This design was run with modified .lib files in place of the original ASAP7 PDK's. Gate delays, capacitances and power were changed (see the excerpt below), so these are not the results of the original ASAP7. The PDK's .lef, .gds and wire RC files are unchanged.

<file path="config.mk">
export PLATFORM = asap7
export DESIGN_NAME = cpu_sequencer
export DESIGN_NICKNAME = d
export VERILOG_FILES = /design/src/rtl/cpu_sequencer_pkg.sv /design/src/rtl/cpu_sequencer_regfile.sv /design/src/rtl/cpu_sequencer.sv
export SDC_FILE = /design/constraint.sdc
export NUM_CORES = 1
export LEC_CHECK = 0
export ABC_AREA = 1
export ABC_CLOCK_PERIOD_IN_PS = 156
export BC_NLDM_LIB_FILES = /design/modified/asap7sc7p5t_AO_RVT_FF_nldm_211120.lib /design/modified/asap7sc7p5t_INVBUF_RVT_FF_nldm_220122.lib /design/modified/asap7sc7p5t_OA_RVT_FF_nldm_211120.lib /design/modified/asap7sc7p5t_SIMPLE_RVT_FF_nldm_211120.lib /design/modified/asap7sc7p5t_SEQ_RVT_FF_nldm_220123.lib
export BUFFER_PORTS_ARGS = -buffer_cell BUFx2_ASAP7_75t_R
export CORE_MARGIN = 1
export CORE_UTILIZATION = 45
export CORNER = BC
export CTS_CLUSTER_DIAMETER = 20
export DETAILED_ROUTE_END_ITERATION = 12
export PLACE_DENSITY = 0.67
export SLEW_MARGIN = 15
export SYNTH_ARGS = -nofsm -noshare
export SYNTH_HDL_FRONTEND = slang
export SYNTH_SLANG_ARGS = --single-unit
export TNS_END_PERCENT = 1
</file>
<file path="constraint.sdc">
# times in ps, capacitances in fF
create_clock -name clk -period 156 [get_ports clk]
set_clock_uncertainty 5 [all_clocks]
set_input_delay 15.6 -clock clk [delete_from_list [all_inputs] [get_ports clk]]
set_output_delay 15.6 -clock clk [all_outputs]
set_load 5 [all_outputs]
</file>
<file path="src/rtl/cpu_sequencer_pkg.sv">
// cpu_sequencer_pkg: shared opcodes, instruction field positions and FSM encoding
package cpu_sequencer_pkg;
  typedef enum logic [1:0] {ST_FETCH, ST_EXEC, ST_HALT} state_t;
  localparam logic [3:0] OP_LDI = 4'b1000;
  localparam logic [3:0] OP_JMP = 4'b1001;
  localparam logic [3:0] OP_JC  = 4'b1010;
  localparam logic [3:0] OP_JZ  = 4'b1011;
  localparam logic [3:0] OP_HLT = 4'b1111;
  localparam logic [2:0] ALU_OP0 = 3'd0;
  localparam logic [2:0] ALU_OP1 = 3'd1;
  localparam logic [2:0] ALU_OP2 = 3'd2;
  localparam logic [2:0] ALU_OP3 = 3'd3;
  localparam logic [2:0] ALU_OP4 = 3'd4;
  localparam logic [2:0] ALU_OP5 = 3'd5;
  localparam logic [2:0] ALU_OP6 = 3'd6;
  localparam logic [2:0] ALU_OP7 = 3'd7;
  localparam int OPC_LSB = 12;
  localparam int RD_LSB  = 10;
  localparam int RS_LSB  = 8;
  localparam int IMM_LSB = 0;
  // the ALU leaves its carry undefined for ops 1, 6 and 7, so CY must not follow it
  function automatic logic cy_defined(input logic [2:0] op);
    case (op)
      ALU_OP1, ALU_OP6, ALU_OP7: return 1'b0;
      ALU_OP0, ALU_OP2, ALU_OP3, ALU_OP4, ALU_OP5: return 1'b1;
      default: return 1'b0;
    endcase
  endfunction
endpackage

</file>
<file path="src/rtl/cpu_sequencer_regfile.sv">
// regfile_4x8: four 8-bit registers, two async read ports, one sync write port
module regfile_4x8 #(
  parameter int NUM_REGS = 4
) (
  input  logic       clk,
  input  logic       rst_n,
  input  logic [1:0] i_ra,
  input  logic [1:0] i_rb,
  input  logic       i_we,
  input  logic [1:0] i_wa,
  input  logic [7:0] i_wd,
  output logic [7:0] o_a,
  output logic [7:0] o_b,
  output logic [7:0] o_r0
);
  logic [7:0] r_mem [NUM_REGS];
  assign o_a  = r_mem[i_ra];
  assign o_b  = r_mem[i_rb];
  assign o_r0 = r_mem[0];
  // register write; reset clears every entry
  always_ff @(posedge clk or negedge rst_n)
    if (!rst_n)
      for (int i = 0; i < NUM_REGS; i++) r_mem[i] <= '0;
    else if (i_we)
      r_mem[i_wa] <= i_wd;
endmodule

</file>
<file path="src/rtl/cpu_sequencer.sv">
// cpu_sequencer: fetch/execute sequencer driving an external 8-bit ALU
module cpu_sequencer
  import cpu_sequencer_pkg::*;
#(
  parameter logic [7:0] RESET_PC = 8'h00,
  parameter int         NUM_REGS = 4
) (
  input  logic        clk,
  input  logic        rst_n,
  output logic        imem_req_o,
  output logic [7:0]  imem_addr_o,
  input  logic [15:0] imem_data_i,
  input  logic        imem_ack_i,
  output logic [7:0]  alu_a_o,
  output logic [7:0]  alu_b_o,
  output logic [2:0]  alu_op_o,
  input  logic [7:0]  alu_out_i,
  input  logic        alu_cy_i,
  output logic        cy_o,
  output logic        z_o,
  output logic [7:0]  r0_o,
  output logic        halted_o
);
  state_t      r_state;
  logic [7:0]  r_pc;
  logic [15:0] r_ir;
  logic        r_cy, r_z;
  logic [3:0]  w_opc;
  logic [2:0]  w_aop;
  logic [1:0]  w_rd, w_rs;
  logic [7:0]  w_imm, w_a, w_b, w_npc;
  logic        w_exec, w_alu, w_we;
  assign w_opc  = r_ir[OPC_LSB +: 4];
  assign w_aop  = r_ir[OPC_LSB +: 3];
  assign w_rd   = r_ir[RD_LSB +: 2];
  assign w_rs   = r_ir[RS_LSB +: 2];
  assign w_imm  = r_ir[IMM_LSB +: 8];
  assign w_exec = r_state == ST_EXEC;
  assign w_alu  = !w_opc[3];
  assign w_we   = w_exec && (w_alu || w_opc == OP_LDI);
  assign w_npc  = (w_opc == OP_JMP || (w_opc == OP_JC && r_cy) || (w_opc == OP_JZ && r_z)) ? w_imm :
                  w_opc == OP_HLT ? r_pc : r_pc + 8'd1;
  // gating with rst_n drops the request the moment reset is asserted
  assign imem_req_o  = rst_n && r_state == ST_FETCH;
  assign imem_addr_o = r_pc;
  assign alu_a_o     = w_exec ? w_a : '0;
  assign alu_b_o     = w_exec ? w_b : '0;
  assign alu_op_o    = w_exec ? w_aop : '0;
  assign cy_o        = r_cy;
  assign z_o         = r_z;
  assign halted_o    = r_state == ST_HALT;
  regfile_4x8 #(.NUM_REGS(NUM_REGS)) u_rf (
    .clk  (clk),
    .rst_n(rst_n),
    .i_ra (w_rd),
    .i_rb (w_rs),
    .i_we (w_we),
    .i_wa (w_rd),
    .i_wd (w_alu ? alu_out_i : w_imm),
    .o_a  (w_a),
    .o_b  (w_b),
    .o_r0 (r0_o)
  );
  // fetch/execute/halt FSM with PC, IR and flag updates
  always_ff @(posedge clk or negedge rst_n)
    if (!rst_n) begin
      r_state <= ST_FETCH;
      r_pc    <= RESET_PC;
      r_ir    <= '0;
      r_cy    <= 1'b0;
      r_z     <= 1'b0;
    end else
      case (r_state)
        ST_FETCH:
          if (imem_ack_i) begin
            r_ir    <= imem_data_i;
            r_state <= ST_EXEC;
          end
        ST_EXEC: begin
          r_state <= w_opc == OP_HLT ? ST_HALT : ST_FETCH;
          r_pc    <= w_npc;
          if (w_alu) begin
            r_z <= alu_out_i == 8'h00;
            if (cy_defined(w_aop)) r_cy <= alu_cy_i;
          end
        end
        default: r_state <= ST_HALT;
      endcase
endmodule
</file>
<file path="asap7_excerpts/config.mk">
# Some lines of asap7/config.mk
# A value set with ?= is a default, which the design's own settings replace.
export DONT_USE_CELLS          = *x1p*_ASAP7* *xp*_ASAP7*
export DONT_USE_CELLS          += SDF* ICG*
export IO_PLACER_H             ?= M4
export IO_PLACER_V             ?= M5
export MIN_ROUTING_LAYER       ?= M2
export MIN_CLK_ROUTING_LAYER   ?= M4
export MAX_ROUTING_LAYER       ?= M7
</file>
<file path="asap7_excerpts/tech.lef">
# Some lines of asap7/lef/asap7_tech_1x_201209.lef
LAYER M1
  TYPE ROUTING ;
  DIRECTION VERTICAL ;
  PITCH 0.036 ;
  WIDTH 0.018 ;
END M1
LAYER M2
  TYPE ROUTING ;
  DIRECTION HORIZONTAL ;
  WIDTH 0.018 ;
  PITCH 0.045 0.036 ;
END M2
LAYER M3
  TYPE ROUTING ;
  DIRECTION VERTICAL ;
  PITCH 0.036 ;
  WIDTH 0.018 ;
END M3
LAYER M4
  TYPE ROUTING ;
  DIRECTION HORIZONTAL ;
  PITCH 0.048 ;
  WIDTH 0.024 ;
END M4
LAYER M5
  TYPE ROUTING ;
  DIRECTION VERTICAL ;
  PITCH 0.048 ;
  WIDTH 0.024 ;
END M5
LAYER M6
  TYPE ROUTING ;
  DIRECTION HORIZONTAL ;
  PITCH 0.064 ;
  WIDTH 0.032 ;
END M6
LAYER M7
  TYPE ROUTING ;
  DIRECTION VERTICAL ;
  PITCH 0.064 ;
  WIDTH 0.032 ;
  TYPE ROUTING ;
  DIRECTION VERTICAL ;
END M7
# Some lines of asap7/lef/asap7sc7p5t_28_R_1x_220121a.lef
SITE asap7sc7p5t
  CLASS CORE ;
  SIZE 0.054 BY 0.270 ;
END asap7sc7p5t
</file>
<file path="asap7_excerpts/setRC.tcl">
# Some lines of asap7/setRC.tcl
# kohm/um and fF/um, for estimates until the routed wires are extracted.
set_layer_rc -layer M2 -resistance 4.62311E-02 -capacitance 1.84542E-01
set_layer_rc -layer M3 -resistance 3.63251E-02 -capacitance 1.53955E-01
set_layer_rc -layer M4 -resistance 2.03083E-02 -capacitance 1.89434E-01
set_layer_rc -layer M5 -resistance 1.93005E-02 -capacitance 1.71593E-01
set_layer_rc -layer M6 -resistance 1.18619E-02 -capacitance 1.76146E-01
set_layer_rc -layer M7 -resistance 1.25311E-02 -capacitance 1.47030E-01
set_wire_rc -signal -resistance 3.23151E-02 -capacitance 1.73323E-01
set_wire_rc -clock -resistance 5.13971E-02 -capacitance 1.44549E-01
</file>
<file path="asap7_excerpts/modified/cells.lib">
/* Modified .lib (not the original ASAP7 values) */
/* An excerpt, not the whole library; the values are the modified ones that the flow read. It holds,
   for a selection of cell families, the type with the most total area after synthesis (run 1). It
   also covers part of the worst setup path after synthesis (run 1). Delay tables are given for some
   arcs of that path, cut to the rows and columns near its slews and loads. The other tables are
   samples, cut to their first index points. Units and nominal conditions, the same in each file,
   are given once. Everything else is left out. */
/* /design/modified/asap7sc7p5t_AO_RVT_FF_nldm_211120.lib (modified) */
library (asap7sc7p5t_AO_RVT_FF_nldm_211120) {
  delay_model : table_lookup;
  capacitive_load_unit (1,ff);
  leakage_power_unit : "1pW";
  time_unit : "1ps";
  voltage_unit : "1V";
  nom_voltage : 0.77;
  lu_table_template (delay_template_7x7_x1) {
    variable_1 : input_net_transition;
    variable_2 : total_output_net_capacitance;
  }
  cell (AOI22x1_ASAP7_75t_R) {
    area : 0.1458;
    leakage_power () {
      value : 182.827;
    }
    pin (Y) {
      direction : output;
      function : "(!A1 * !B1) + (!A1 * !B2) + (!A2 * !B1) + (!A2 * !B2)";
      max_capacitance : 46.08;
      timing () {
        related_pin : "A1";
        timing_sense : negative_unate;
        timing_type : combinational;
        cell_rise (delay_template_7x7_x1) {
          index_1 ("5, 10, 20");
          index_2 ("0.72, 1.44, 2.88");
          values ( \
            "9.74046, 11.8085, 15.8048", \
            "11.4072, 13.4652, 17.5253", \
            "14.4317, 16.832, 20.879" \
          );
        }
      }
    }
    pin (A1) {
      direction : input;
      capacitance : 1.17493;
    }
    pin (A2) {
      direction : input;
      capacitance : 1.30826;
    }
    pin (B1) {
      direction : input;
      capacitance : 1.08113;
    }
    pin (B2) {
      direction : input;
      capacitance : 1.22359;
    }
  }
}
/* /design/modified/asap7sc7p5t_INVBUF_RVT_FF_nldm_220122.lib (modified) */
library (asap7sc7p5t_INVBUF_RVT_FF_nldm_211120) {
  lu_table_template (delay_template_7x7_x1) {
    variable_1 : input_net_transition;
    variable_2 : total_output_net_capacitance;
  }
  power_lut_template (power_template_7x7_x1) {
    variable_1 : input_transition_time;
    variable_2 : total_output_net_capacitance;
  }
  cell (BUFx2_ASAP7_75t_R) {
    area : 0.0729;
    leakage_power () {
      value : 159.171;
    }
    pin (Y) {
      direction : output;
      function : "A";
      max_capacitance : 92.16;
    }
    pin (A) {
      direction : input;
      capacitance : 0.623205;
    }
  }
  cell (BUFx3_ASAP7_75t_R) {
    area : 0.08748;
    pin (Y) {
      direction : output;
      function : "A";
      max_capacitance : 92.16;
      timing () {
        related_pin : "A";
        timing_sense : positive_unate;
        timing_type : combinational;
        cell_rise (delay_template_7x7_x1) {
          index_1 ("10, 20");
          index_2 ("2.88, 5.76, 11.52, 23.04");
          values ( \
            "13.0043, 15.5447, 20.2149, 29.2648", \
            "15.3956, 17.9471, 22.5795, 31.6324" \
          );
        }
      }
    }
    pin (A) {
      direction : input;
      capacitance : 0.748994;
    }
  }
  cell (INVx1_ASAP7_75t_R) {
    area : 0.04374;
    leakage_power () {
      value : 60.6661;
    }
    pin (Y) {
      direction : output;
      function : "!A";
      max_capacitance : 46.08;
      internal_power () {
        related_pin : "A";
        rise_power (power_template_7x7_x1) {
          index_1 ("5, 10, 20");
          index_2 ("0.72, 1.44");
          values ( \
            "0.117086, 0.120587", \
            "0.112733, 0.114841", \
            "0.114254, 0.115077" \
          );
        }
      }
    }
    pin (A) {
      direction : input;
      capacitance : 0.704227;
    }
  }
  cell (INVx4_ASAP7_75t_R) {
    area : 0.08748;
    pin (Y) {
      direction : output;
      function : "!A";
      max_capacitance : 184.32;
      timing () {
        related_pin : "A";
        timing_sense : negative_unate;
        timing_type : combinational;
        cell_rise (delay_template_7x7_x1) {
          index_1 ("5, 10, 20");
          index_2 ("11.52, 23.04");
          values ( \
            "7.46987, 12.7673", \
            "8.68192, 13.9867", \
            "11.023, 16.3755" \
          );
        }
      }
    }
    pin (A) {
      direction : input;
      capacitance : 2.6711;
    }
  }
}
/* /design/modified/asap7sc7p5t_OA_RVT_FF_nldm_211120.lib (modified) */
library (asap7sc7p5t_OA_RVT_FF_nldm_211120) {
  lu_table_template (delay_template_7x7_x1) {
    variable_1 : input_net_transition;
    variable_2 : total_output_net_capacitance;
  }
  cell (OA21x2_ASAP7_75t_R) {
    area : 0.10206;
    leakage_power () {
      value : 164.566;
    }
    pin (Y) {
      direction : output;
      function : "(A1 * B) + (A2 * B)";
      max_capacitance : 92.16;
      timing () {
        related_pin : "A1";
        timing_sense : positive_unate;
        timing_type : combinational;
        cell_rise (delay_template_7x7_x1) {
          index_1 ("5, 10, 20");
          index_2 ("1.44, 2.88");
          values ( \
            "17.3581, 20.1666", \
            "18.9801, 21.7892", \
            "22.0898, 24.87" \
          );
        }
      }
    }
    pin (A1) {
      direction : input;
      capacitance : 0.531787;
    }
    pin (A2) {
      direction : input;
      capacitance : 0.557701;
    }
    pin (B) {
      direction : input;
      capacitance : 0.547236;
    }
  }
}
/* /design/modified/asap7sc7p5t_SIMPLE_RVT_FF_nldm_211120.lib (modified) */
library (asap7sc7p5t_SIMPLE_RVT_FF_nldm_250407) {
  lu_table_template (delay_template_7x7) {
    variable_1 : input_net_transition;
    variable_2 : total_output_net_capacitance;
  }
  power_lut_template (power_template_7x7) {
    variable_1 : input_transition_time;
    variable_2 : total_output_net_capacitance;
  }
  cell (AND3x1_ASAP7_75t_R) {
    area : 0.08748;
    cell_leakage_power : 63.1927;
    leakage_power () {
      value : 63.1927;
    }
    pin (Y) {
      direction : output;
      function : "(A * B * C)";
      max_capacitance : 46.08;
      timing () {
        related_pin : "A";
        timing_sense : positive_unate;
        timing_type : combinational;
        cell_rise (delay_template_7x7) {
          index_1 ("5, 10, 20");
          index_2 ("0.72, 1.44");
          values ( \
            "12.1861, 14.1667", \
            "13.1577, 15.1272", \
            "15.0834, 17.0633" \
          );
        }
      }
    }
    pin (A) {
      direction : input;
      capacitance : 0.516124;
    }
    pin (B) {
      direction : input;
      capacitance : 0.483833;
    }
    pin (C) {
      direction : input;
      capacitance : 0.509879;
    }
  }
  cell (NAND2x1_ASAP7_75t_R) {
    area : 0.08748;
    cell_leakage_power : 62.7996;
    leakage_power () {
      value : 62.7996;
    }
    pin (Y) {
      direction : output;
      function : "(!A) + (!B)";
      max_capacitance : 46.08;
      timing () {
        related_pin : "A";
        timing_sense : negative_unate;
        timing_type : combinational;
        cell_rise (delay_template_7x7) {
          index_1 ("5, 10");
          index_2 ("0.72, 1.44");
          values ( \
            "7.52229, 9.46448", \
            "9.11216, 11.066" \
          );
        }
      }
    }
    pin (A) {
      direction : input;
      capacitance : 1.04661;
    }
    pin (B) {
      direction : input;
      capacitance : 1.04813;
    }
  }
  cell (NOR2x1_ASAP7_75t_R) {
    area : 0.08748;
    cell_leakage_power : 50.9189;
    leakage_power () {
      value : 50.9189;
    }
    pin (Y) {
      direction : output;
      function : "(!A * !B)";
      max_capacitance : 46.08;
      timing () {
        related_pin : "A";
        timing_sense : negative_unate;
        timing_type : combinational;
        cell_fall (delay_template_7x7) {
          index_1 ("5, 10, 20");
          index_2 ("1.44, 2.88, 5.76");
          values ( \
            "5.60058, 7.80442, 12.1267", \
            "6.57702, 8.79398, 13.1345", \
            "8.35379, 10.8057, 15.1728" \
          );
        }
      }
      timing () {
        related_pin : "B";
        timing_sense : negative_unate;
        timing_type : combinational;
        cell_fall (delay_template_7x7) {
          index_1 ("10, 20");
          index_2 ("1.44, 2.88");
          values ( \
            "5.80628, 8.05069", \
            "7.31296, 9.99059" \
          );
        }
      }
      internal_power () {
        related_pin : "B";
        rise_power (power_template_7x7) {
          index_1 ("5, 10");
          index_2 ("0.72, 1.44, 2.88");
          values ( \
            "0.524499, 0.536621, 0.546369", \
            "0.511023, 0.521075, 0.534322" \
          );
        }
      }
    }
    pin (A) {
      direction : input;
      capacitance : 0.936918;
    }
    pin (B) {
      direction : input;
      capacitance : 0.949603;
    }
  }
  cell (OR4x1_ASAP7_75t_R) {
    area : 0.10206;
    cell_leakage_power : 114.727;
    leakage_power () {
      value : 114.727;
    }
    pin (Y) {
      direction : output;
      function : "(A) + (B) + (C) + (D)";
      max_capacitance : 46.08;
      timing () {
        related_pin : "A";
        timing_sense : positive_unate;
        timing_type : combinational;
        cell_rise (delay_template_7x7) {
          index_1 ("5, 10, 20");
          index_2 ("0.72, 1.44");
          values ( \
            "6.64561, 8.01775", \
            "7.59515, 8.96894", \
            "8.90406, 10.3052" \
          );
        }
      }
    }
    pin (A) {
      direction : input;
      capacitance : 0.518975;
    }
    pin (B) {
      direction : input;
      capacitance : 0.48478;
    }
    pin (C) {
      direction : input;
      capacitance : 0.483744;
    }
    pin (D) {
      direction : input;
      capacitance : 0.49805;
    }
  }
  cell (TIEHIx1_ASAP7_75t_R) {
    area : 0.04374;
    cell_leakage_power : 0.916737;
    leakage_power () {
      value : 0.916737;
    }
    pin (H) {
      direction : output;
      function : "1";
    }
  }
  cell (XOR2x2_ASAP7_75t_R) {
    area : 0.16038;
    cell_leakage_power : 287.05;
    leakage_power () {
      value : 287.05;
    }
    pin (Y) {
      direction : output;
      function : "(A * !B) + (!A * B)";
      max_capacitance : 92.16;
      timing () {
        related_pin : "A";
        timing_sense : non_unate;
        timing_type : combinational;
        cell_rise (delay_template_7x7) {
          index_1 ("5, 10");
          index_2 ("1.44, 2.88, 5.76");
          values ( \
            "17.8379, 19.8343, 23.2327", \
            "18.971, 20.9705, 24.3683" \
          );
        }
      }
    }
    pin (A) {
      direction : input;
      capacitance : 1.06553;
    }
    pin (B) {
      direction : input;
      capacitance : 1.15746;
    }
  }
}
/* /design/modified/asap7sc7p5t_SEQ_RVT_FF_nldm_220123.lib (modified) */
library (asap7sc7p5t_SEQ_RVT_FF_nldm_220123) {
  lu_table_template (delay_template_7x7) {
    variable_1 : input_net_transition;
    variable_2 : total_output_net_capacitance;
  }
  power_lut_template (passive_power_template_7x1) {
    variable_1 : input_transition_time;
  }
  cell (DFFASRHQNx1_ASAP7_75t_R) {
    area : 0.37908;
    leakage_power () {
      value : 202.111;
    }
    pin (QN) {
      direction : output;
      function : "IQN";
      max_capacitance : 46.08;
      timing () {
        related_pin : "CLK";
        timing_sense : non_unate;
        timing_type : rising_edge;
        cell_fall (delay_template_7x7) {
          index_1 ("5, 10, 20");
          index_2 ("1.44, 2.88");
          values ( \
            "37.2054, 43.0161", \
            "38.6197, 44.4309", \
            "41.192, 47.0112" \
          );
        }
      }
    }
    pin (CLK) {
      direction : input;
      capacitance : 0.387427;
      internal_power () {
        when : "(!D * !RESETN * !SETN * !QN)";
        rise_power (passive_power_template_7x1) {
          index_1 ("5, 10, 20");
          values ( \
            "0.36126, 0.356033, 0.35097" \
          );
        }
      }
    }
    pin (D) {
      direction : input;
      capacitance : 0.48004;
    }
    pin (RESETN) {
      direction : input;
      capacitance : 0.61824;
    }
    pin (SETN) {
      direction : input;
      capacitance : 0.896634;
    }
    ff (IQN,IQNN) {
      clear : "!SETN";
      clocked_on : "CLK";
      next_state : "!D";
      preset : "!RESETN";
    }
  }
}
</file>
Results with the modified .lib:
# ---- Yosys cells after proc, flatten, opt, wreduce, memory -nomap -nowiden
# Memory sizes are Yosys's and may differ from the RTL's.
# Cells that the tools add are included.
dict set report totals {
  register_bits 60
  romBits 8
  inputBits 28
  out_inout_bits 39
  mem_count 1
}
# memory words width read_ports rd_ports_with_merged_regs wr line_no
set mem_list {}
lappend mem_list {{(name not given)} 8 1 1 0 0 cpu_sequencer_pkg.sv:23} ;# case (op)
dict set report op_classes {
  n_addsub 1
  order_cmp 3
  eq_ne 9
  n_mux 20
  bitwise 3
  reduce_logical 15
}
# cell count
set ops {}
lappend ops {{2-to-1 mux 8 bit} 10}
lappend ops {{binary-select mux 8 bit (select 2 bit)} 2}
lappend ops {{bitwise mux 32 bit} 1}
lappend ops {{equality test 4 bit, second input constant} 5}
lappend ops {{demux 8 bit (select 2 bit)} 1}
lappend ops {{adder 8 x 1 -> 8 bit, second input constant} 1}
lappend ops {{logical NOT 8 bit} 1}
lappend ops {{greater-or-equal comparator 3 bit, second input constant} 2}
lappend ops {{NOT 2 -> 3 bit} 2}
lappend ops {{AND reduction 2 bit} 3}
lappend ops {{logical AND 1 bit} 5}
lappend ops {{2-to-1 mux 2 bit} 2}
lappend ops {{inequality test 2 bit, second input constant} 2}
lappend ops {{case mux 2 bit (2 select lines)} 1}
lappend ops {{logical OR 1 bit} 3}
lappend ops {{< comparator 3 x 1 -> 1 bit, second input constant} 1}
lappend ops {{2-to-1 mux 3 bit} 1}
lappend ops {{AND reduction 3 bit} 1}
lappend ops {{equality test 2 x 1 -> 1 bit, second input constant} 1}
lappend ops {{equality test 2 bit, second input constant} 1}
lappend ops {{logical NOT 2 bit} 1}
lappend ops {{2-to-1 mux 1 bit} 2}
lappend ops {{logical NOT 1 bit} 1}
lappend ops {{NOT 1 bit} 1}

# ---- Longest topological paths before layout
# Gate-level depths: netlist (run 1).
dict set report depth {
  ltp_word 6
  depth_mapped 11
}

# ---- Hierarchy
# Synthesis (run 1) repeated with hierarchy kept, for this count alone.
dict set report hier_totals {
  cells_unflattened 539
  hier_area_um2 67.491
}
# mod n_inst cells_each area_each_um2 seq_area_each_um2
set modules_own_cells {}
lappend modules_own_cells {regfile_4x8 1 306 38.870 12.131}
lappend modules_own_cells {cpu_sequencer 1 233 28.621 10.614}

# ---- Worst setup path before layout (run 1)
# Ideal clock, no wire load.
dict set report synth_timing {
  path_kind {register -> output}
  from {register r_state[1]}
  to {output port alu_b_o[0]}
  arrival_ps 120.2
  setup_slack_ps 15.2
  path_stages_with_launch 7
  path_cell_list {DFFASRHQNx1 > INVx1 > NOR2x1 > INVx4 > BUFx4f > BUFx3 > NOR2x1}
}
dict set report synth_between {
  elab_chain_cells 2
}
# element line_no
set synth_lines {}
lappend synth_lines {{start, declared} cpu_sequencer.sv:24} ;# state_t r_state;
lappend synth_lines {{start signal, assigned} cpu_sequencer.sv:80} ;# r_state <= w_opc == OP_HLT ? ST_HALT : ST_FETCH;
lappend synth_lines {{equality test 2 x 1 -> 1 bit} cpu_sequencer.sv:38} ;# assign w_exec = r_state == ST_EXEC;
lappend synth_lines {{2-to-1 mux 8 bit} cpu_sequencer.sv:47} ;# assign alu_b_o = w_exec ? w_b : '0;
lappend synth_lines {{end, declared} cpu_sequencer.sv:15} ;# output logic [7:0] alu_b_o,
# Every way passes these cells.

# ---- Worst setup path in the final report (run 1)
dict set report layout_timing {
  from {register r_ir[11]}
  to {output port alu_a_o[3]}
}
dict set report layout_between {
  elab_chain_cells 5
}
# element line_no
set layout_lines {}
lappend layout_lines {{start, declared} cpu_sequencer.sv:26} ;# logic [15:0] r_ir;
lappend layout_lines {{start signal, assigned} cpu_sequencer.sv:76} ;# r_ir <= imem_data_i;
lappend layout_lines {{NOT 2 -> 3 bit (implied by the code)} cpu_sequencer_regfile.sv:17} ;# assign o_a = r_mem[i_ra];
lappend layout_lines {{binary-select mux 8 bit (select 2 bit)} cpu_sequencer_regfile.sv:17}
lappend layout_lines {{2-to-1 mux 8 bit (implied by the code) (2 in a row)} cpu_sequencer_regfile.sv:17}
lappend layout_lines {{2-to-1 mux 8 bit} cpu_sequencer.sv:46} ;# assign alu_a_o = w_exec ? w_a : '0;
lappend layout_lines {{end, declared} cpu_sequencer.sv:14} ;# output logic [7:0] alu_a_o,
# Every way passes these cells. The select of a mux whose other input is x is not followed.

# ---- Use of the excerpt's cells after synthesis (run 1)
# cell_type count total_area_um2
set synth_cells_by_type {}
lappend synth_cells_by_type {DFFASRHQNx1 60 22.745}
lappend synth_cells_by_type {NOR2x1 196 17.146}
lappend synth_cells_by_type {INVx1 64 2.799}
lappend synth_cells_by_type {AOI22x1 16 2.333}
lappend synth_cells_by_type {OA21x2 8 0.816}
lappend synth_cells_by_type {BUFx2 9 0.656}
lappend synth_cells_by_type {INVx4 6 0.525}
lappend synth_cells_by_type {BUFx3 5 0.437}
lappend synth_cells_by_type {XOR2x2 2 0.321}
lappend synth_cells_by_type {AND3x1 3 0.262}
lappend synth_cells_by_type {NAND2x1 3 0.262}
lappend synth_cells_by_type {OR4x1 2 0.204}
lappend synth_cells_by_type {TIEHIx1 1 0.044}
lappend synth_cells_by_type {{other types (12)} 100 12.962}
lappend synth_cells_by_type {{all cells} 475 61.513}

# ---- Worst setup path after synthesis (run 1), arc by arc
# Ideal clock, no wire load.
dict set report synth_path_start {
  path_kind {register -> output}
  launch_clock_arrival_ps 0.0
}
# cell_type pins edge_in_out input_slew_ps fanout output_load_fF arc_delay_ps
set synth_path_arcs {}
lappend synth_path_arcs {DFFASRHQNx1 CLK->QN rise->fall 0.0 4 2.59 40.4}
lappend synth_path_arcs {INVx1 A->Y fall->rise 23.3 2 1.56 8.7}
lappend synth_path_arcs {NOR2x1 B->Y rise->fall 10.6 1 2.67 7.8}
lappend synth_path_arcs {INVx4 A->Y fall->rise 13.2 7 13.29 10.2}
lappend synth_path_arcs {BUFx4f A->Y rise->rise 15.6 10 11.39 19.1}
lappend synth_path_arcs {BUFx3 A->Y rise->rise 17.7 10 9.19 20.2}
lappend synth_path_arcs {NOR2x1 A->Y rise->fall 18.9 1 5.00 13.8}
dict set report synth_capture {
  arrival_ps 120.2
  t_required_ps 135.4
  setup_slack_ps 15.2
}

Results with the modified .lib:
==> impl_metrics.sql, run 1 <==
INSERT INTO impl_metrics (metric_group, metric, value, unit) VALUES
('sta', 'grt_setup_unrepaired', 'yes', ''),
('layout', 'drive_gt1_share', '27.91', '%'),
('synth', 'synthDistinctLibCells', '25', ''),
('place', 'io_buffers', '66', ''),
('global_route', 'globalRouteOverflowTotal', '0', ''),
('synth', 'synth_top_cells_by_area', 'DFFASRHQNx1_ASAP7_75t_R 37%, NOR2x1_ASAP7_75t_R 28%, INVx1_ASAP7_75t_R 4.6%, NOR3x1_ASAP7_75t_R 4.2%, AOI22x1_ASAP7_75t_R 3.8%', ''),
('worst_setup_path', 'timing.critical_path.cells', 'INVx1 -> NOR2x2 -> AOI22x1 -> AOI21x1 -> BUFx3', ''),
('layout', 'layout-area-overhead-vs-synth', '24.13', '%'),
('pwr', 'leakage', '50.17', 'nW'),
('sta', 'timing.max_slew.rel_slack', '69.04', '%'),
('worst_setup_path', 'critical_path_peak_fanout', '9', ''),
('pwr', 'total_power', '4.603', 'mW'),
('worst_setup_path', 'endpoint_kind', 'primary output', ''),
('routing', 'detail_route.vias_per_cell', '5.900', ''),
('cts', 'clock_pin_slew_on_the_worst_setup_and_hold_paths', '12', 'ps'),
('run', 'max-cap-violations', '0', ''),
('worst_setup_path', 'start_kind', 'register', ''),
('sta', 'period_needed', '182.5', 'ps'),
('routing', 'drt_wl_total', '1233', 'um'),
('cts', 'tritoncts', 'done', ''),
('layout', 'ff_latch_area', '22.74', 'sq um'),
('pwr', 'power_density_over_cell_area', '60290', 'mW/mm^2'),
('global_route', 'vias_in_the_first_global_route', '4231', ''),
('die', 'core_region_area', '135.4', 'sq um'),
('worst_setup_path', 'worst-setup-path-type', 'register to primary output', ''),
('routing', 'drt_first_iter_violations', '67', ''),
('place', 'dp_hpwl', '952.6', 'um'),
('sta', 'final_period_util', '117.0', '%'),
('sta', 'worst-slew-pin-transition', '99.08', 'ps'),
('worst_setup_path', 'worst-endpoint-arrival', '162', 'ps'),
('sta', 'final-hold-violation-count', '0', ''),
('sta', 'totalNegativeSetupSlack', '-394.3', 'ps'),
('die', 'die_y', '13.69', 'um'),
('synth', 'synth-seq-area-share', '36.98', '%'),
('layout', 'antenna_cells', '0', ''),
('routing', 'antenna_violating_nets_post_route', '0', ''),
('worst_setup_path', 'slowest_stage', 'DFFASRHQNx1_ASAP7_75t_R', ''),
('global_route', 'use_m2', '18.17', '%'),
('global_route', 'grt_start_max_net_pins', '53', ''),
('global_route', 'grt_use_total', '8.302', '%'),
('synth', 'syn-cell-area', '61.51', 'sq um'),
('die', 'floorplan.rows', '43', ''),
('die', 'start_util', '45.42', '%'),
('layout', 'fill_cells', '748', ''),
('sta', 'final-setup-viol-count', '18', ''),
('die', 'fp.dieW', '13.69', 'um'),
('place', 'final_weighted_congestion_in_routability_driven_placement', '0.5386', ''),
('synth', 'synthCells', '475', ''),
('cts', 'clock-root-buffer', 'BUFx4_ASAP7_75t_R', ''),
('worst_setup_path', 'crit_required', '135', 'ps'),
('layout', 'final_common_cell', 'NOR2x1_ASAP7_75t_R', ''),
('synth', 'ys_warn_count', '1', ''),
('sta', 'fmax', '5478', 'MHz'),
('layout', 'layout.nets', '676', ''),
('global_route', 'most_congested_layer_reported_by_global_routing', 'M2', ''),
('synth', 'synth_area_per_cell', '0.1295', 'sq um'),
('worst_setup_path', 'cpPeakStageDelay', '43', 'ps'),
('pwr', 'vdd_ir_drop_max', '18240', 'uV'),
('synth', 'yosysTopAreaCellShare', '36.98', '%'),
('sta', 'finalMaxSlewViolations', '0', ''),
('worst_hold_path', 'min-delay-path-class', 'input port to async pin', ''),
('cts', 'clock_path_buffers', '2', ''),
('sta', 'worst_setup_slack_after_layout', '-26.54', 'ps'),
('routing', 'drcViolationCount', '0', ''),
('outcome', 'outcome', 'finished with violations', ''),
('routing', 'detailedRoute.firstPassIterationCount', '3', ''),
('layout', 'multi_input_comb_area', '32.98', 'sq um'),
('cts', 'tritoncts.num_buffers', '9', ''),
('die', 'design.die.area', '187.4', 'sq um'),
('global_route', 'm3_grt_util', '17.34', '%'),
('synth', 'postSynthRegisterBits', '60', ''),
('global_route', 'grt_first_pass_wirelength', '2009', 'um'),
('die', 'pin_count', '67', ''),
('cts', 'insertion_delay', '39', 'ps'),
('layout', 'layout_common_cells', '195 x NOR2x1_ASAP7_75t_R, 91 x BUFx2_ASAP7_75t_R, 63 x INVx1_ASAP7_75t_R', ''),
('routing', 'num_vias', '4354', ''),
('outcome', 'violations_in_the_final_reports', 'negative setup slack', ''),
('routing', 'post_drt_wl_per_cell', '1.671', 'um'),
('synth', 'synth_largest_area_cell', 'DFFASRHQNx1_ASAP7_75t_R', ''),
('cts', 'htreeDepth', '3', ''),
('global_route', 'grt.m4_usage', '1.894', '%'),
('cts', 'sink_count', '60', '');
-- where the power goes --
part	leakage [nW]	switching, mW	internal (mW)
sequential	7.48	0.241	1.09
combinational	40.6	1.71	1.10
clock	2.09	0.177	0.281
-- Yosys cell counts, drive strengths merged --
cell,n
OA21,8
OR4,2
DFFASRHQN,60
AND2,2
AO21,26
NOR3,20
XOR2,2
AOI22,16
TIEHI,1
INV,76
NOR2,207
BUF,23
AOI21,18
AOI211,8
AND3,3
NAND2,3
-- registers in the layout, indices dropped and copies added (netlist names) --
signal / cells
u_rf.r_mem: 24
r_state: 2
r_ir: 16
imem_addr_o: 8
u_rf.o_r0: 8
z_o: 1
cy_o: 1
-- final timing paths --
check | start | end | slack, ps | cells after the start
max in group asynchronous | rst_n | u_rf.r_mem[8] | 104 | 4
min in group clk | alu_out_i[1] | u_rf.r_mem[17] | 3 | 4
max reg2reg | r_ir[10] | u_rf.r_mem[22] | 3 | 8
max | r_ir[11] | alu_a_o[3] | -27 | 5
min reg2reg | u_rf.r_mem[22] | u_rf.r_mem[22] | 35 | 3
min | rst_n | u_rf.o_r0[6] | 2 | 4
-- logic make-up (layout without fill, tap and decap cells) --
kind of cell	Yosys count	count (layout)	synth area share [%]
AOI/OAI and AO/OA	76	76	14.51
DFF	60	60	36.98
and+or+nand+nor	237	239	38.02
other	1	60	0.07111
buffers and inverters	99	215	9.908
xor gates and xnor gates	2	2	0.5215
-- repair_timing --
item	CTS	global route
gates resized for setup	32	1
hold endpoints to repair	27	0
pin swaps	2	2
setup endpoints to repair	19	21
gates cloned	1	1
setup buffers	3	1
hold buffers	42	0
-- stage by stage --
stage / hold WS, ps / setup WS [ps] / instances / instance area [sq um] / utilization [%]
after floorplan: -4.951 / 15.17 / 534 / 64.09 / -
after global routing: 1.053 / -33.51 / 738 / 76.36 / 56.38
final: 1.975 / -26.54 / 738 / 76.36 / 56.38
after CTS: 0.8931 / -28.45 / 736 / 76.12 / 56.21
after detailed placement: 15.26 / 5.634 / 675 / 70.17 / 51.82
after global placement: 15.39 / 9.023 / 675 / 70.17 / 51.82
-- area by class of cell --
cell class | instances | share of cell area, %
Tie cell | 60 | 3.437
Inverter | 76 | 4.869
Timing Repair Buffer | 124 | 13.42
Multi-Input combinational cell | 317 | 43.19
Tap cell | 86 | 3.284
Sequential cell | 60 | 29.79
Clock buffer | 15 | 2.005
-- metal layers --
metal	wire (um)	share of wire [%]
M7	0	0
M5	41	3.3
M2	480	39
M3	629	51
M4	81	6.6
M6	0	0
-- worst max-delay path, delay by kind of cell, from the launching register on --
family	cells	cell delay, ps
buffers and inverters	2	33
and+or+nand+nor	1	14
DFF	1	43
AOI/OAI and AO/OA	2	28
(Power assumes the default switching activity.)
==> run 2: changes to the inputs <==
Settings changed: PLACE_DENSITY 0.67 to 0.68, SKIP_CTS_REPAIR_TIMING from default to 1.
Results with the modified .lib:
==> impl_metrics.sql, run 2 (synthesis results as in run 1) <==
INSERT INTO impl_metrics (metric_group, metric, value, unit) VALUES
('worst_setup_path', 'rr_worst_depth', '8', ''),
('global_route', 'grt_first_pass_wirelength', '1957', 'um'),
('cts', 'clock_path_buffers', '2', ''),
('worst_setup_path', 'endpoint_kind', 'primary output', ''),
('layout', 'layout_common_cells', '195 x NOR2x1_ASAP7_75t_R, 95 x BUFx2_ASAP7_75t_R, 61 x INVx1_ASAP7_75t_R', ''),
('outcome', 'violations_in_the_final_reports', 'negative setup slack', ''),
('place', 'io_buffers', '66', ''),
('place', 'dp_hpwl', '929.8', 'um'),
('routing', 'routed-wl-m3', '615', 'um'),
('sta', 'fmax', '5339', 'MHz'),
('place', 'place_worst_setup_slack', '5.383', 'ps'),
('routing', 'detailedRoute.firstPassIterationCount', '4', ''),
('worst_setup_path', 'r2r-start', 'r_ir[10]', ''),
('worst_setup_path', 'rrSetupSlack', '2', 'ps'),
('routing', 'num_vias', '4351', ''),
('sta', 'timing.max_slew.rel_slack', '65.20', '%'),
('die', 'start_util', '45.42', '%'),
('routing', 'drt_wl_total', '1236', 'um'),
('place', 'final_weighted_congestion_in_routability_driven_placement', '0.5657', ''),
('layout', 'max_flop_register', 'u_rf.r_mem', ''),
('worst_hold_path', 'min-delay-path-class', 'input port to register', ''),
('routing', 'detail_route.vias_per_cell', '5.912', ''),
('die', 'die_y', '13.69', 'um'),
('worst_setup_path', 'r2r-end', 'u_rf.r_mem[7]', ''),
('cts', 'clock-root-buffer', 'BUFx4_ASAP7_75t_R', ''),
('cts', 'clock_pin_slew_on_the_worst_setup_and_hold_paths', '11', 'ps'),
('worst_hold_path', 'worst_hold_startpoint', 'alu_out_i[6]', ''),
('worst_setup_path', 'crit_required', '135', 'ps'),
('global_route', 'grt_start_max_net_pins', '60', ''),
('sta', 'final_period_util', '120.1', '%'),
('sta', 'period_needed', '187.3', 'ps'),
('cts', 'sink_count', '60', ''),
('routing', 'post_drt_wl_per_cell', '1.679', 'um'),
('outcome', 'outcome', 'finished with violations', ''),
('layout', 'layout.nets', '674', ''),
('routing', 'drcViolationCount', '0', ''),
('pwr', 'leakage', '49.35', 'nW'),
('global_route', 'vias_in_the_first_global_route', '4005', ''),
('place', 'place_inst', '672', ''),
('cts', 'tritoncts.num_buffers', '9', ''),
('sta', 'finalMaxSlewViolations', '0', ''),
('worst_setup_path', 'worst-setup-path-type', 'register to primary output', ''),
('sta', 'final-setup-viol-count', '19', ''),
('sta', 'worst_setup_slack_after_layout', '-31.29', 'ps'),
('cts', 'insertion_delay', '39', 'ps'),
('layout', 'final_common_cell', 'NOR2x1_ASAP7_75t_R', ''),
('layout', 'final-instance-count-excl-fill', '736', ''),
('layout', 'layout-area-overhead-vs-synth', '23.30', '%'),
('die', 'fp.dieW', '13.69', 'um'),
('cts', 'htreeDepth', '3', ''),
('layout', 'antenna_cells', '0', ''),
('global_route', 'grt_use_total', '8.107', '%'),
('pwr', 'vdd_ir_drop_max', '17090', 'uV'),
('global_route', 'globalRouteOverflowTotal', '0', ''),
('die', 'design.die.area', '187.4', 'sq um'),
('sta', 'final-hold-violation-count', '0', ''),
('run', 'max-cap-violations', '0', ''),
('layout', 'drive_gt1_share', '28.00', '%'),
('layout', 'fill_cells', '735', ''),
('worst_setup_path', 'critical_path_peak_fanout', '9', ''),
('routing', 'drt-m2-wl', '490', 'um'),
('sta', 'grt_setup_unrepaired', 'yes', ''),
('layout', 'largest_reg_flops', '24', ''),
('worst_setup_path', 'endpoint', 'alu_a_o[3]', ''),
('sta', 'worst-slew-pin-transition', '111.4', 'ps'),
('worst_setup_path', 'start_kind', 'register', ''),
('die', 'floorplan.rows', '43', ''),
('routing', 'drt_first_iter_violations', '67', ''),
('cts', 'tritoncts', 'done', ''),
('worst_setup_path', 'worst-endpoint-arrival', '167', 'ps'),
('die', 'core_region_area', '135.4', 'sq um'),
('sta', 'worst_hold_slack', '3.038', 'ps'),
('routing', 'antenna_violating_nets_post_route', '0', ''),
('worst_setup_path', 'crit_start', 'r_ir[10]', ''),
('die', 'pin_count', '67', ''),
('pwr', 'power_density_over_cell_area', '60220', 'mW/mm^2'),
('layout', 'reg.largest.list', 'u_rf.r_mem x24, r_ir x16', ''),
('routing', 'm4_wire_length', '94', 'um');
[run 2: cell count changes in the layout (fill, tap and decap cells not counted), sizes merged]
cell  delta
NOR2     -2
[run 2: where the power goes]
part	total (mW)	switching (mW)	leakage [nW]	internal [mW]
sequential	1.33	0.237	7.48	1.09
combinational	2.76	1.69	39.7	1.07
clock	0.473	0.175	2.21	0.299
total	4.57	2.10	49.3	2.46
[run 2: through the flow]
stage | area [sq um] | power [mW] | TNS (ps) | utilization (%)
2_1_floorplan | 64.09 | 3.631 | 0 | -
6_report | 75.85 | 4.568 | -472.2 | 56.01
4_1_cts | 71.54 | 4.437 | -549.0 | 52.83
5_1_grt | 75.85 | 4.747 | -589.3 | 56.01
3_5_place_dp | 69.97 | 3.963 | 0 | 51.67
3_3_place_gp | 69.97 | 3.943 | 0 | 51.67
[run 2: layer usage]
metal | vias to the layer above | track usage (%) | part of all wire [%]
M7 | - | 0 | 0
M6 | 0 | 0 | 0
M5 | 0 | 2.694 | 2.9
M4 | 46 | 2.040 | 7.6
M3 | 223 | 16.15 | 50
M2 | 2349 | 18.75 | 40
M1 | 1733 | - | -
[run 2: worst min-delay path by stage]
stage / to / slack, ps / cells past startpoint
6_report: z_o / 3 / 6
5_1_grt: z_o / 2 / 6
4_1_cts: r_state[0] / -35 / 1
3_5_place_dp: r_state[0] / 8 / 1
3_3_place_gp: r_state[0] / 9 / 1
2_1_floorplan: cy_o / -5 / 0
[run 2: layout make-up]
cell class                      count  area [sq um]  area share (%)
Timing Repair Buffer              124         9.958           13.13
Sequential cell                    60         22.74           29.99
Tie cell                           60         2.624           3.460
Multi-Input combinational cell    315         32.69           43.10
Tap cell                           86         2.508           3.306
Inverter                           76         3.747           4.940
Clock buffer                       15         1.575           2.076
[run 2: worst max-delay path, stage by stage, from the launching register on]
cell                     delay, ps
DFFASRHQNx1_ASAP7_75t_R         48
BUFx3_ASAP7_75t_R               18
NOR2x2_ASAP7_75t_R              12
AOI22x1_ASAP7_75t_R             16
AOI21x1_ASAP7_75t_R             11
BUFx3_ASAP7_75t_R               17
==> run 3: changes to the inputs <==
Settings changed: MAX_ROUTING_LAYER from default to M5.
Results with the modified .lib:
==> impl_metrics.sql, run 3 (synthesis results as in run 1) <==
INSERT INTO impl_metrics (metric_group, metric, value, unit) VALUES
('outcome', 'outcome', 'finished with violations', ''),
('outcome', 'violations_in_the_final_reports', 'negative setup slack', ''),
('routing', 'detail_route.vias_per_cell', '5.927', ''),
('worst_hold_path', 'min-delay-path-class', 'input port to register', ''),
('worst_setup_path', 'start_kind', 'register', ''),
('sta', 'fmax', '5450', 'MHz'),
('routing', 'drt_first_iter_violations', '60', ''),
('cts', 'insertion_delay', '40', 'ps'),
('place', 'place_worst_setup_slack', '4.594', 'ps'),
('run', 'max-cap-violations', '0', ''),
('pwr', 'vdd_ir_drop_max', '18330', 'uV'),
('layout', 'layout_common_cells', '196 x NOR2x1_ASAP7_75t_R, 92 x BUFx2_ASAP7_75t_R, 63 x INVx1_ASAP7_75t_R', ''),
('global_route', 'grt_use_total', '10.59', '%'),
('sta', 'final-setup-viol-count', '19', ''),
('routing', 'antenna_violating_nets_post_route', '0', ''),
('worst_setup_path', 'worst-setup-path-type', 'register to primary output', ''),
('place', 'dp_hpwl', '936', 'um'),
('layout', 'layout-area-overhead-vs-synth', '24.20', '%'),
('layout', 'largest_reg_flops', '24', ''),
('sta', 'grt_setup_unrepaired', 'yes', ''),
('routing', 'post_drt_wl_per_cell', '1.716', 'um'),
('sta', 'finalMaxSlewViolations', '0', ''),
('sta', 'timing.max_slew.rel_slack', '79.97', '%'),
('layout', 'reg.largest.list', 'u_rf.r_mem x24, r_ir x16', ''),
('global_route', 'globalRouteOverflowTotal', '0', ''),
('die', 'fp.dieW', '13.69', 'um'),
('routing', 'drcViolationCount', '0', ''),
('layout', 'fill_cells', '725', ''),
('sta', 'worst_setup_slack_after_layout', '-27.49', 'ps'),
('die', 'start_util', '45.42', '%'),
('layout', 'multi_input_comb_area', '32.92', 'sq um'),
('sta', 'period_needed', '183.5', 'ps'),
('pwr', 'power_density_over_cell_area', '60610', 'mW/mm^2'),
('routing', 'drt_wl_total', '1270', 'um'),
('worst_setup_path', 'rrSetupSlack', '8', 'ps'),
('pwr', 'leakage', '50.13', 'nW'),
('cts', 'clock-root-buffer', 'BUFx4_ASAP7_75t_R', ''),
('cts', 'tritoncts', 'done', ''),
('layout', 'antenna_cells', '0', ''),
('routing', 'detailedRoute.firstPassIterationCount', '3', ''),
('place', 'final_weighted_congestion_in_routability_driven_placement', '0.6260', ''),
('sta', 'worst_hold_slack', '1.910', 'ps'),
('die', 'pin_count', '67', ''),
('sta', 'worst-slew-pin-transition', '64.10', 'ps'),
('pwr', 'total_power', '4.631', 'mW'),
('cts', 'tritoncts.num_buffers', '9', ''),
('global_route', 'grt_start_max_net_pins', '61', ''),
('worst_setup_path', 'crit_required', '135', 'ps'),
('routing', 'num_vias', '4386', ''),
('layout', 'max_flop_register', 'u_rf.r_mem', ''),
('layout', 'ff_latch_area', '22.74', 'sq um'),
('global_route', 'grt_first_pass_wirelength', '1939', 'um'),
('worst_setup_path', 'endpoint_kind', 'primary output', ''),
('cts', 'clock_path_buffers', '2', ''),
('layout', 'layout.nets', '677', ''),
('cts', 'clock_pin_slew_on_the_worst_setup_and_hold_paths', '12', 'ps'),
('die', 'floorplan.rows', '43', ''),
('cts', 'htreeDepth', '3', ''),
('die', 'design.die.area', '187.4', 'sq um'),
('die', 'core_region_area', '135.4', 'sq um'),
('layout', 'final_common_cell', 'NOR2x1_ASAP7_75t_R', ''),
('sta', 'final-hold-violation-count', '0', ''),
('sta', 'final_period_util', '117.6', '%'),
('worst_setup_path', 'worst-endpoint-arrival', '163', 'ps'),
('place', 'io_buffers', '66', ''),
('global_route', 'vias_in_the_first_global_route', '3966', ''),
('cts', 'sink_count', '60', ''),
('worst_setup_path', 'critical_path_peak_fanout', '9', ''),
('die', 'die_y', '13.69', 'um'),
('layout', 'drive_gt1_share', '27.98', '%');
[run 3: area by class of cell]
class                   count  area share (%)
repair buffers            125           13.51
inverters                  76           4.866
multi-input cells         317           43.09
clock buffers              16           2.042
flip-flops and latches     60           29.77
tie cells                  60           3.435
well taps                  86           3.282
[run 3: critical path, cell delays in order, from the launching register on]
cell and delay [ps]:
DFFASRHQNx1_ASAP7_75t_R 48, BUFx3_ASAP7_75t_R 18, NOR2x2_ASAP7_75t_R 12, AOI22x1_ASAP7_75t_R 13, AOI21x1_ASAP7_75t_R 11, BUFx3_ASAP7_75t_R 17
[run 3: worst paths after layout]
kind	startpoint	to	cells after the start
min	alu_out_i[6]	z_o	6
max reg2reg	r_ir[13]	u_rf.o_r0[7]	6
max in group asynchronous	rst_n	r_ir[15]	4
max	r_ir[10]	alu_a_o[6]	5
min reg2reg	u_rf.r_mem[19]	u_rf.r_mem[19]	3
min in group asynchronous	rst_n	u_rf.o_r0[2]	4
[run 3: routing by layer]
metal | up-vias | wire length, um | global-route usage, %
M1 | 1742 | - | -
M2 | 2361 | 499 | 18.84
M3 | 237 | 639 | 16.31
M4 | 46 | 101 | 2.310
M5 | 0 | 30 | 2.194
M6 | 0 | 0 | -
M7 | - | 0 | -
[run 3: where the power goes]
group          total [mW]  internal, mW  switching (mW)
clock network       0.460         0.278           0.182
logic                2.84          1.12            1.72
registers            1.33          1.09           0.237
total                4.63          2.49            2.14
[run 3: metrics by stage]
step | util [%] | instance area [sq um] | std cells | TNS, ps
after floorplan | - | 64.09 | 534 | 0
after global placement | 51.67 | 69.97 | 672 | 0
after detailed placement | 51.67 | 69.97 | 672 | 0
after CTS | 52.82 | 71.53 | 688 | -550.0
after global routing | 56.42 | 76.40 | 740 | -543.2
final | 56.42 | 76.40 | 740 | -413.2
